[src/rtl/adsr_pkg.sv]
// Shared ADSR state encoding, level ceiling and default widths.
// Pure definitions, no logic; no flow control.
package adsr_pkg;

    localparam int LVL_W_DEF  = 7;
    localparam int TIME_W_DEF = 7;
    localparam int LVL_MAX    = 127;

    typedef enum logic [2:0] {
        ADSR_IDLE    = 3'd0,
        ADSR_ATTACK  = 3'd1,
        ADSR_DECAY   = 3'd2,
        ADSR_SUSTAIN = 3'd3,
        ADSR_RELEASE = 3'd4
    } adsr_state_t;

endpackage

[src/rtl/adsr_lvl_scale.sv]
// P(x,s) = (x*s) >> W with truncation, computed on a 2W-bit product.
// Purely combinational, zero latency; no flow control.
module adsr_lvl_scale #(
    parameter int W = 7
) (
    input  logic [W-1:0] i_x,
    input  logic [W-1:0] i_s,
    output logic [W-1:0] o_p
);

    assign o_p = W'(({{W{1'b0}}, i_x} * {{W{1'b0}}, i_s}) >> W);

endmodule

[src/rtl/adsr_env_fsm.sv]
// ADSR envelope sequencer; ADSR_SOFT_RETRIG_EN makes a retrigger ramp from the current level.
// Latency env_dv -> env_level_dv is 1 clk; no backpressure, one level per NCO strobe.
module adsr_env_fsm
    import adsr_pkg::*;
#(
    parameter int LVL_W  = LVL_W_DEF,
    parameter int TIME_W = TIME_W_DEF
) (
    input  logic              clk,
    input  logic              rst_n,
    input  logic              i_gate,
    input  logic [TIME_W-1:0] i_attack,
    input  logic [TIME_W-1:0] i_decay,
    input  logic [LVL_W-1:0]  i_sustain,
    input  logic [TIME_W-1:0] i_release,
    input  logic [LVL_W-1:0]  i_env_scale,
    input  logic              i_env_ovflow,
    input  logic              i_env_dv,
    output logic [TIME_W-1:0] o_env_time,
    output logic              o_nco_clr,
    output logic [LVL_W-1:0]  o_env_level,
    output logic              o_env_level_dv,
    output logic              o_active
);

    localparam logic [2:0] S_IDLE    = ADSR_IDLE;
    localparam logic [2:0] S_ATTACK  = ADSR_ATTACK;
    localparam logic [2:0] S_DECAY   = ADSR_DECAY;
    localparam logic [2:0] S_SUSTAIN = ADSR_SUSTAIN;
    localparam logic [2:0] S_RELEASE = ADSR_RELEASE;

    localparam logic [LVL_W-1:0] LVL_TOP = LVL_W'(LVL_MAX);

    logic [2:0]       r_state;
    logic             r_gate_q;
    logic [LVL_W-1:0] r_start_lvl;
    logic [LVL_W-1:0] r_env_level;
    logic             r_env_level_dv;
    logic             r_nco_clr;

    logic [2:0]       w_state_nxt;
    logic             w_rise;
    logic             w_fall_act;
    logic             w_gate_evt;
    logic             w_wrap;
    logic             w_wrap_eff;
    logic [LVL_W-1:0] w_rise_start;
    logic [LVL_W-1:0] w_x_up;
    logic [LVL_W-1:0] w_p_up;
    logic [LVL_W-1:0] w_p_dn;
    logic [LVL_W-1:0] w_attack_lvl;
    logic [LVL_W-1:0] w_decay_lvl;
    logic [LVL_W-1:0] w_release_lvl;
    logic [LVL_W-1:0] w_lvl_nxt;

    assign w_rise     = i_gate & ~r_gate_q;
    assign w_fall_act = ~i_gate & r_gate_q &
                        ((r_state == S_ATTACK) | (r_state == S_DECAY) | (r_state == S_SUSTAIN));
    assign w_gate_evt = w_rise | w_fall_act;
    assign w_wrap     = i_env_dv & i_env_ovflow;
    // A gate event in the same cycle as a wrap wins, so the wrap endpoint is not applied.
    assign w_wrap_eff = w_wrap & ~w_gate_evt;

`ifdef ADSR_SOFT_RETRIG_EN
    assign w_rise_start = (r_state == S_IDLE) ? '0 : r_env_level;
`else
    assign w_rise_start = '0;
`endif

    always_comb begin
        w_state_nxt = r_state;
        if (w_rise) begin
            w_state_nxt = S_ATTACK;
        end else if (w_fall_act) begin
            w_state_nxt = S_RELEASE;
        end else if (w_wrap) begin
            case (r_state)
                S_ATTACK:  w_state_nxt = S_DECAY;
                S_DECAY:   w_state_nxt = S_SUSTAIN;
                S_RELEASE: w_state_nxt = S_IDLE;
                default:   w_state_nxt = r_state;
            endcase
        end
    end

    // Attack and decay both scale a distance-to-ceiling, so they share one multiplier.
    assign w_x_up = (r_state == S_DECAY) ? (LVL_TOP - i_sustain) : (LVL_TOP - r_start_lvl);

    adsr_lvl_scale #(.W(LVL_W)) u_scale_up (
        .i_x (w_x_up),
        .i_s (i_env_scale),
        .o_p (w_p_up)
    );

    adsr_lvl_scale #(.W(LVL_W)) u_scale_dn (
        .i_x (r_start_lvl),
        .i_s (i_env_scale),
        .o_p (w_p_dn)
    );

    assign w_attack_lvl  = LVL_W'({1'b0, r_start_lvl} + {1'b0, w_p_up});
    assign w_decay_lvl   = LVL_W'({1'b0, LVL_TOP} - {1'b0, w_p_up});
    assign w_release_lvl = LVL_W'({1'b0, r_start_lvl} - {1'b0, w_p_dn});

    always_comb begin
        w_lvl_nxt = '0;
        case (r_state)
            S_ATTACK:  w_lvl_nxt = w_wrap_eff ? LVL_TOP   : w_attack_lvl;
            S_DECAY:   w_lvl_nxt = w_wrap_eff ? i_sustain : w_decay_lvl;
            S_SUSTAIN: w_lvl_nxt = i_sustain;
            S_RELEASE: w_lvl_nxt = w_wrap_eff ? '0        : w_release_lvl;
            default:   w_lvl_nxt = '0;
        endcase
    end

    always_ff @(posedge clk or negedge rst_n) begin
        if (!rst_n) begin
            r_state        <= S_IDLE;
            r_gate_q       <= 1'b0;
            r_start_lvl    <= '0;
            r_env_level    <= '0;
            r_env_level_dv <= 1'b0;
            r_nco_clr      <= 1'b0;
        end else begin
            r_state        <= w_state_nxt;
            r_gate_q       <= i_gate;
            r_env_level_dv <= i_env_dv;
            r_nco_clr      <= w_gate_evt;
            if (w_rise) begin
                r_start_lvl <= w_rise_start;
            end else if (w_fall_act) begin
                r_start_lvl <= r_env_level;
            end
            if (i_env_dv) begin
                r_env_level <= w_lvl_nxt;
            end
        end
    end

    always_comb begin
        o_env_time = '0;
        case (r_state)
            S_ATTACK:  o_env_time = i_attack;
            S_DECAY:   o_env_time = i_decay;
            S_RELEASE: o_env_time = i_release;
            default:   o_env_time = '0;
        endcase
    end

    assign o_nco_clr      = r_nco_clr;
    assign o_env_level    = r_env_level;
    assign o_env_level_dv = r_env_level_dv;
    assign o_active       = (r_state != S_IDLE);

endmodule
[config.mk]
export PLATFORM = asap7
export DESIGN_NAME = adsr_env_fsm
export DESIGN_NICKNAME = d
export VERILOG_FILES = /design/src/rtl/adsr_pkg.sv /design/src/rtl/adsr_lvl_scale.sv /design/src/rtl/adsr_env_fsm.sv
export SDC_FILE = /design/constraint.sdc
export NUM_CORES = 1
export LEC_CHECK = 0
export ABC_CLOCK_PERIOD_IN_PS = 1150
export BUFFER_PORTS_ARGS = -buffer_cell BUFx2_ASAP7_75t_R
export CORE_UTILIZATION = 40
export CORNER = BC
export CTS_CLUSTER_DIAMETER = 25
export CTS_CLUSTER_SIZE = 40
export DETAILED_ROUTE_END_ITERATION = 8
export PLACE_DENSITY = 0.62
export SLEW_MARGIN = 20
export SYNTH_ARGS = -nofsm -noshare
export SYNTH_HDL_FRONTEND = slang
export SYNTH_HIERARCHICAL = 1
export SYNTH_MINIMUM_KEEP_SIZE = 0
export SYNTH_SLANG_ARGS = --single-unit
[constraint.sdc]
# times in ps, capacitances in fF
create_clock -name clk -period 1150 [get_ports clk]
set_clock_uncertainty 10 [all_clocks]
set_input_delay 57.5 -clock clk [delete_from_list [all_inputs] [get_ports clk]]
set_output_delay 57.5 -clock clk [all_outputs]
set_load 5 [all_outputs]
==> qor.yml, run 1 <==
sta:
  setup_violations: 0
  worst_pin_slew_ps: 134
  report.final.hold_viol_count: 0
  rsz0062_at_grt: "no"
  finalCritPeriodShare: 0.662
  finalCriticalPeriod_ps: 762
  worst_slew_margin_rel: 0.580
  fmax_mhz: 1310
  fin_tns_setup_ps: 0
  drv_slew: 0
die:
  ios: 57
  die_area_sq_um: 265
  core_area_sq_um: 199
  die_w_um: 16.3
  rows: 52
  die_y_um: 16.3
  start_util: 0.409
setup_path:
  end_kind: "register"
  crit_required_ps: 1166
  cp_common_cell: "INVx1"
  startpoint: "r_state[2]"
  rrSetupSlack_ps: 388
  critical_path_buf_inv_count: 7
  crit_path_max_incr_delay_ps: 81
  cp_data_arrival_time_ps: 777
  crit_path_top_delay_cell: "DFFASRHQNx1"
  crit_family: "adder cells"
  setup.worst_path.class: "reg2reg"
  rr_worst_depth: 27
  worstSetupStartpointType: "register"
  r2r_start: "r_state[2]"
  critical_path_cell_count: 27
  crit_fanout: 19
  r2r-end: "o_env_level[3]"
  crit_end: "o_env_level[3]"
synth:
  synth_ff_type: "DFFASRHQNx1"
  synth_cell_type_count: 42
  synth-compound-area-share: 0.228
  synth.cell_area_sq_um: 81.5
  syn_area_per_cell_sq_um: 0.114
  synth.yosys.warnings: 34
  yosys.area_share.adder: 0.151
  ys_seq_area_frac: 0.0931
  synthSimpleGateAreaFrac: 0.280
  syn_inst: 713
  synth_seq_cells: 20
  synth_comb_area_leader: "simple AND/OR/NAND/NOR gates"
  synthArstFlopShare: 1.00
  synth_xor_area_frac: 0.155
global_route:
  grt_usage: 0.0756
  gr-total-overflow: 0
  grt_pass1_wl_mm: 2.70
  grt_max_degree: 23
  grt_pass1_vias: 5672
routing:
  num_vias: 5872
  drc_errors: 0
  ant_nets: 0
  routed_wl_mm: 1.62
  drt-initial-drc-count: 120
  wl_per_cell_um: 1.89
  vias_per_cell: 6.84
  dr.pass1.iters: 5
clock_tree:
  clk_path_buf_depth: 2
  cts_buffers: 3
  clkSinkCount: 20
  cts-hold-fix-buffers: 0
  clkTransAtPathRegs_ps: 16
  ctsResizeCount: 0
  cts_setup_buffers: 0
  cts.htree.levels: 1
  clockRootBuffer: "BUFx4"
  cts_tree: "done"
  worstSkewPairLatency_ps: 38
placement:
  io_buffers: 56
  place.gp.congestion: 0.569
  hpwl_mm: 1.33
final_layout:
  area_growth_pct: 6.62
  regArea_sq_um: 7.58
  drive_gt1_frac: 0.433
  multiInputGateArea_sq_um: 66.3
  layout_commonest_cell: "INVx1"
  final_cell_mix: "106 x INVx1, 100 x AND2x2, 56 x BUFx2, 55 x XNOR2x2, 43 x FAx1"
  final_util: 0.436
  antenna_cells: 0
  n_fill_cell: 1108
  final_nets: 840
worst_hold_path:
  hold_class: "in2reg"
run_status:
  status: "complete, no violations"
flow_run:
  cap_violations: 0
logic make-up (layout without fill, tap and decap cells):
logic type | after synthesis | count (layout)
AND/OR/NAND/NOR | 250 | 250
AO/OA/AOI/OAI | 152 | 152
buffers and inverters | 142 | 165
XOR/XNOR | 78 | 78
adder cells (fa/ha/maj) | 70 | 70
flip-flops | 20 | 20
other | 1 | 20
worst min-delay path by stage:
| stage | start | endpoint | slack [ps] | depth (start not counted) |
|---|---|---|---|---|
| detailed placement | o_env_level[5] | r_start_lvl[5] | 28 | 1 |
| floorplan | o_env_level[0] | r_start_lvl[0] | 27 | 1 |
| CTS | i_gate | r_gate_q | 12 | 1 |
| global route | i_gate | r_gate_q | 12 | 1 |
| global placement | o_env_level[3] | r_start_lvl[3] | 28 | 1 |
| finish | i_gate | r_gate_q | 12 | 1 |
synthesized netlist by cell type (2+ instances only):
library cell / instances / area (sq um)
AND2x2: 100 / 8.75
AND3x1: 26 / 2.27
AND4x1: 6 / 0.612
AND5x1: 2 / 0.233
AO211x2: 2 / 0.467
AO21x1: 35 / 3.06
AO221x1: 9 / 1.31
AO22x1: 18 / 2.36
AO32x1: 4 / 0.467
AOI211x1: 5 / 0.875
AOI21x1: 5 / 0.583
AOI221x1: 4 / 0.816
BUFx2: 32 / 2.33
BUFx6f: 3 / 0.437
DFFASRHQNx1: 20 / 7.58
FAx1: 43 / 8.78
INVx1: 106 / 4.64
MAJx2: 27 / 3.54
NAND2x1: 37 / 3.24
NAND3x1: 2 / 0.321
NOR2x1: 26 / 2.27
NOR3x1: 5 / 0.802
OA211x2: 14 / 1.63
OA21x2: 22 / 2.25
OA22x2: 4 / 0.583
OA31x2: 2 / 0.437
OAI21x1: 15 / 1.75
OAI22x1: 11 / 1.60
OR2x2: 20 / 1.75
OR3x1: 14 / 1.22
OR4x1: 6 / 0.612
OR4x2: 2 / 0.233
OR5x1: 2 / 0.233
XNOR2x1: 7 / 1.22
XNOR2x2: 55 / 8.82
XOR2x2: 16 / 2.57
sequential cells by signal, summed over array words and instances (netlist names):
signal,flops
o_env_level,7
r_gate_q,1
r_start_lvl,7
o_nco_clr,1
o_env_level_dv,1
r_state,3
layout make-up:
| type | count | area share |
|---|---|---|
| Clock buffer | 3 | 0.00353 |
| Inverter | 106 | 0.0534 |
| Sequential cell | 20 | 0.0873 |
| Tie cell | 20 | 0.0101 |
| Tap cell | 104 | 0.0349 |
| Timing Repair Buffer | 56 | 0.0470 |
| Multi-Input combinational cell | 550 | 0.764 |
metal layers:
layer  routed length, um  GRT usage
M3                   808      0.156
M7                     0          0
M6                     0          0
M4                    97    0.00938
M2                   689      0.187
M5                    29     0.0104
through the flow:
step | hold WS (ps) | setup WS (ps) | instance area [sq um] | std cells
6_report | 12.4 | 388 | 86.9 | 859
5_1_grt | 11.5 | 349 | 86.9 | 859
2_1_floorplan | 27.4 | 481 | 82.3 | 732
4_1_cts | 12.5 | 388 | 86.9 | 859
3_3_place_gp | 28.1 | 400 | 86.5 | 856
3_5_place_dp | 28.2 | 392 | 86.5 | 856
Power of run 1 is left out: the tool's default activity adds up to more than one toggle a clock period on the data nets, which glitch-free logic cannot reach.
==> run 2: changes to the inputs <==
--- a/config.mk
+++ b/config.mk
@@ -5,7 +5,7 @@
 export SDC_FILE = /design/constraint.sdc
 export NUM_CORES = 1
 export LEC_CHECK = 0
-export ABC_CLOCK_PERIOD_IN_PS = 1150
+export ABC_CLOCK_PERIOD_IN_PS = 750
 export BUFFER_PORTS_ARGS = -buffer_cell BUFx2_ASAP7_75t_R
 export CORE_UTILIZATION = 40
 export CORNER = BC
==> constraint.sdc (replaced) <==
# times in ps, capacitances in fF
create_clock -name clk -period 750 [get_ports clk]
set_clock_uncertainty 10 [all_clocks]
set_input_delay 37.5 -clock clk [delete_from_list [all_inputs] [get_ports clk]]
set_output_delay 37.5 -clock clk [all_outputs]
set_load 5 [all_outputs]
==> run 2 against run 1 <==
Effect of this change: register-to-register slack lost 360 ps; worst setup slack worse by 360 ps; sequential cell count stayed put; sequential share of layout area decreased by 0.091 points; final cell count is 1.3% higher; non-clock buffer count is 10 higher; global-route usage rose by 0.096 points; cell area rose by 1.1%; via count rose by 2.9%.
==> qor.yml, run 2 (synthesis results as in run 1) <==
routing:
  drc_errors: 0
  wl_m4_um: 93
  num_vias: 6045
  drt-initial-drc-count: 144
  ant_nets: 0
  wl_m2_um: 709
  wl_per_cell_um: 1.90
  routed_wl_mm: 1.65
  vias_per_cell: 6.95
  dr.pass1.iters: 5
  wl_m3_um: 819
sta:
  drv_slew: 0
  fmax_mhz: 1390
  finalCriticalPeriod_ps: 719
  setup_violations: 0
  rsz0062_at_grt: "no"
  worst_slew_margin_rel: 0.576
  report.final.hold_viol_count: 0
  finalCritPeriodShare: 0.958
  worst_pin_slew_ps: 136
  fin_tns_setup_ps: 0
clock_tree:
  cts_buffers: 3
  cts.htree.levels: 1
  clkTransAtPathRegs_ps: 17
  worstSkewPairLatency_ps: 39
  cts_tree: "done"
  clk_path_buf_depth: 2
  clkSinkCount: 20
  clockRootBuffer: "BUFx4"
global_route:
  grt_pass1_wl_mm: 2.73
  gr-total-overflow: 0
  grt_pass1_vias: 5715
  grt_max_degree: 23
  grt_usage: 0.0765
placement:
  io_buffers: 56
  place.gp.congestion: 0.579
  hpwl_mm: 1.36
die:
  rows: 52
  core_area_sq_um: 199
  die_y_um: 16.3
  die_w_um: 16.3
  start_util: 0.409
  die_area_sq_um: 265
  ios: 57
setup_path:
  cp_data_arrival_time_ps: 736
  crit_path_top_delay_cell: "FAx1"
  critical_path_buf_inv_count: 7
  crit_family: "adder cells"
  cp_common_cell: "INVx1"
  crit_required_ps: 767
  worstSetupStartpointType: "register"
  end_kind: "register"
  setup.worst_path.class: "reg2reg"
  crit_fanout: 14
  crit_path_max_incr_delay_ps: 61
final_layout:
  layout_commonest_cell: "INVx1"
  final_cell_mix: "106 x INVx1, 100 x AND2x2, 59 x BUFx2, 55 x XNOR2x2, 43 x FAx1"
  n_fill_cell: 1113
  drive_gt1_frac: 0.443
  final_nets: 850
  area_growth_pct: 7.75
  antenna_cells: 0
worst_hold_path:
  hold_class: "in2reg"
flow_run:
  cap_violations: 0
run_status:
  status: "complete, no violations"
[run 2: changes by cell type in the layout (fill, tap and decap cells not counted), sizes merged]
| cell | change |
|---|---|
| BUF | +10 |
| INV | +1 |
[run 2: area by class of cell]
cell class	count	area [sq um]	area share
Tap cell	104	3.03	0.0346
Multi-Input combinational cell	550	66.4	0.756
Clock buffer	3	0.306	0.00349
Inverter	106	4.64	0.0528
Tie cell	20	0.875	0.00997
Timing Repair Buffer	66	4.91	0.0560
Clock inverter	1	0.0729	0.000831
Sequential cell	20	7.58	0.0864
[run 2: per-layer routing]
metal	global-route usage	up-vias	part of all wire
M2	0.192	3410	0.43
M6	0	0	0
M4	0.00521	33	0.056
M7	0	-	0
M3	0.160	257	0.50
M1	-	2345	-
M5	0.0102	0	0.017
[run 2: path summary, 6_finish.rpt]
path                                 from              to  slack [ps]  cells after the start
max                            r_state[0]  o_env_level[3]          31                     27
min                                i_gate        r_gate_q           3                      2
max reg2reg                    r_state[0]  o_env_level[3]          31                     27
min reg2reg                o_env_level[2]  r_start_lvl[2]          26                      1
max in group asynchronous           rst_n  o_env_level[2]         710                      2
min in group asynchronous           rst_n      r_state[1]           6                      2
[run 2: what timing repair did]
| item | CTS | global route |
|---|---|---|
| setup buffers | 0 | 0 |
| hold buffers | 3 | 0 |
| endpoints found under the setup margin | 0 | 2 |
| hold endpoints to repair | 22 | 0 |
| gates resized for setup | 0 | 1 |
[run 2: per-stage QoR]
stage	instances	setup slack [ps]	area, sq um	hold slack, ps	utilization
after floorplan	732	81.0	82.3	10.6	-
after global placement	863	36.2	87.2	27.8	0.437
after detailed placement	863	24.4	87.2	28.6	0.437
after CTS	870	21.7	87.8	3.51	0.440
after global routing	870	7.27	87.8	2.96	0.440
final	870	31.2	87.8	3.23	0.440
Power of run 2 is left out for the same reason.
==> run 3: changes to the inputs <==
--- a/config.mk
+++ b/config.mk
@@ -5,8 +5,10 @@
 export SDC_FILE = /design/constraint.sdc
 export NUM_CORES = 1
 export LEC_CHECK = 0
+export ABC_AREA = 1
 export ABC_CLOCK_PERIOD_IN_PS = 750
 export BUFFER_PORTS_ARGS = -buffer_cell BUFx2_ASAP7_75t_R
+export CORE_MARGIN = 1
 export CORE_UTILIZATION = 40
 export CORNER = BC
 export CTS_CLUSTER_DIAMETER = 25
==> constraint.sdc (replaced) <==
# times in ps, capacitances in fF
create_clock -name clk -period 750 [get_ports clk]
set_clock_uncertainty 10 [all_clocks]
set_input_delay 150 -clock clk [delete_from_list [all_inputs] [get_ports clk]]
set_output_delay 150 -clock clk [all_outputs]
set_load 5 [all_outputs]
==> run 3 against run 2 <==
Effect of this change: area after synthesis rose by 0.54%; register-to-register slack improved by 21 ps; critical path depth rose by 4; synthesized cell count rose by 6.0%; cell area rose by 1.5%; first-iteration DRC count fell by 35%; hold slack improved by 38 ps.
==> qor.yml, run 3 <==
worst_hold_path:
  hold_class: "reg2reg"
  hold_depth: 3
  worstHoldStart: "o_env_level[1]"
  min_to: "o_env_level[1]"
routing:
  num_vias: 5881
  vias_per_cell: 6.34
  wl_per_cell_um: 1.70
  drt-initial-drc-count: 94
  drc_errors: 0
  ant_nets: 0
  dr.pass1.iters: 4
  wl_m2_um: 658
  wl_m3_um: 759
  wl_m4_um: 81
  routed_wl_mm: 1.58
sta:
  worst_slew_margin_rel: 0.692
  drv_slew: 0
  finalCritPeriodShare: 0.930
  rsz0062_at_grt: "no"
  fmax_mhz: 1430
  report.final.hold_viol_count: 0
  setup_violations: 0
  fin_tns_setup_ps: 0
  finalCriticalPeriod_ps: 697
  worst_pin_slew_ps: 98.7
clock_tree:
  cts-hold-fix-buffers: 0
  cts.htree.levels: 1
  clkTransAtPathRegs_ps: 17
  clockRootBuffer: "BUFx4"
  ctsResizeCount: 0
  clk_path_buf_depth: 2
  worstSkewPairLatency_ps: 39
  cts_buffers: 3
  cts_setup_buffers: 0
  cts_tree: "done"
  clkSinkCount: 20
synth:
  synthTopCellsByCount: "150 x INVx1, 87 x AND2x2, 82 x NOR2x1"
  synth_comb_area_leader: "simple AND/OR/NAND/NOR gates"
  synth-compound-area-share: 0.231
  synth_top_area_frac: 0.107
  synth.cell_area_sq_um: 81.9
  synth.yosys.warnings: 34
  synthArstFlopShare: 1.00
  synthSimpleGateAreaFrac: 0.311
  synth_most_common_cell: "INVx1"
  syn_area_per_cell_sq_um: 0.108
  synth_seq_cells: 20
  yosys.area_share.adder: 0.107
  synth_xor_area_frac: 0.139
  synth_cell_type_count: 37
  yosys.area.top_type: "FAx1"
  synth_ff_type: "DFFASRHQNx1"
  synth.area.top_cells: "FAx1 11%, AND2x2 9.3%, DFFASRHQNx1 9.3%, XOR2x2 9.2%, NOR2x1 8.8%"
  ys_seq_area_frac: 0.0926
  syn_inst: 756
placement:
  hpwl_mm: 1.40
  io_buffers: 56
  place.gp.congestion: 0.559
global_route:
  gr-total-overflow: 0
  grt_pass1_vias: 5501
  grt_usage: 0.0729
  grt_max_degree: 21
  grt_pass1_wl_mm: 2.59
die:
  ios: 57
  core_area_sq_um: 200
  start_util: 0.409
  rows: 52
  die_w_um: 16.3
  die_y_um: 16.3
  die_area_sq_um: 266
setup_path:
  end_kind: "register"
  rr_worst_depth: 31
  crit_path_top_delay_cell: "DFFASRHQNx1"
  worstSetupStartpointType: "register"
  rrSetupSlack_ps: 53
  setup.worst_path.class: "reg2reg"
  crit_required_ps: 766
  startpoint: "r_state[1]"
  r2r-end: "o_env_level[5]"
  cp_data_arrival_time_ps: 713
  crit_fanout: 9
  cp_common_cell: "INVx1"
  r2r_start: "r_state[1]"
  crit_path_max_incr_delay_ps: 56
final_layout:
  area_growth_pct: 8.79
  drive_gt1_frac: 0.317
  multiInputGateArea_sq_um: 64.5
  regArea_sq_um: 7.58
  final_cell_mix: "150 x INVx1, 87 x AND2x2, 82 x NOR2x1, 56 x BUFx2, 49 x AO21x1"
  layout_commonest_cell: "INVx1"
  n_fill_cell: 1131
  antenna_cells: 0
  final_nets: 908
flow_run:
  cap_violations: 0
run_status:
  status: "complete, no violations"
[run 3: cell count changes after synthesis, moves of 14 or more]
cell,delta
NOR2x1,+56
AND3x1,-15
MAJx2,-27
OAI21x1,+31
XNOR2x2,-45
BUFx2,-24
XOR2x2,+31
AOI21x1,+29
INVx1,+44
OA211x2,-14
OR2x2,-17
AO21x1,+14
[run 3: through the flow]
stage | worst slack [ps] | hold slack (ps) | util | std cells | area (sq um)
global route | 18.1 | 43.3 | 0.445 | 928 | 89.1
CTS | 54.2 | 40.7 | 0.445 | 928 | 89.1
finish | 52.6 | 40.8 | 0.445 | 928 | 89.1
detailed placement | 33.1 | 40.4 | 0.443 | 924 | 88.6
floorplan | 76.3 | 46.7 | - | 775 | 82.7
global placement | 40.3 | 40.2 | 0.443 | 924 | 88.6
[run 3: how the worst max path moves through the flow]
stage                      to  cells past startpoint
5_1_grt        o_env_level[5]                     31
4_1_cts        o_env_level[5]                     31
3_3_place_gp   o_env_level[5]                     29
3_5_place_dp   o_env_level[5]                     29
2_1_floorplan  o_env_level[5]                     29
6_report       o_env_level[5]                     31
[run 3: final cells by class]
type,instances,share of cell area
Multi-Input combinational cell,550,0.724
Tie cell,20,0.00982
Tap cell,104,0.0340
Timing Repair Buffer,72,0.0615
Inverter,158,0.0797
Sequential cell,20,0.0851
Clock buffer,4,0.00540
[run 3: layer usage]
layer  global-route usage  share of wire  up-vias
M2                  0.182           0.42     3232
M3                  0.148           0.48      239
M5                 0.0195          0.048        4
M6                      0              0        0
M1                      -              -     2343
M4                0.00252          0.051       63
M7                      0              0        -
[run 3: kinds of logic after synthesis]
group / after synthesis
compound gates: 170
xor+xnor: 70
fa+ha+maj: 43
buf+inv: 185
flops: 20
other cells: 1
simple gates: 267
[run 3: critical path: cells and delay by family, from the launching register on]
kind	cells	cell delay (ps)
and+or+nand+nor	9	166
DFF	1	56
buffers and inverters	9	146
AOI/OAI and AO/OA	5	73
xor gates and xnor gates	2	48
adders and majority gates	6	179
Power of run 3 is left out for the same reason.
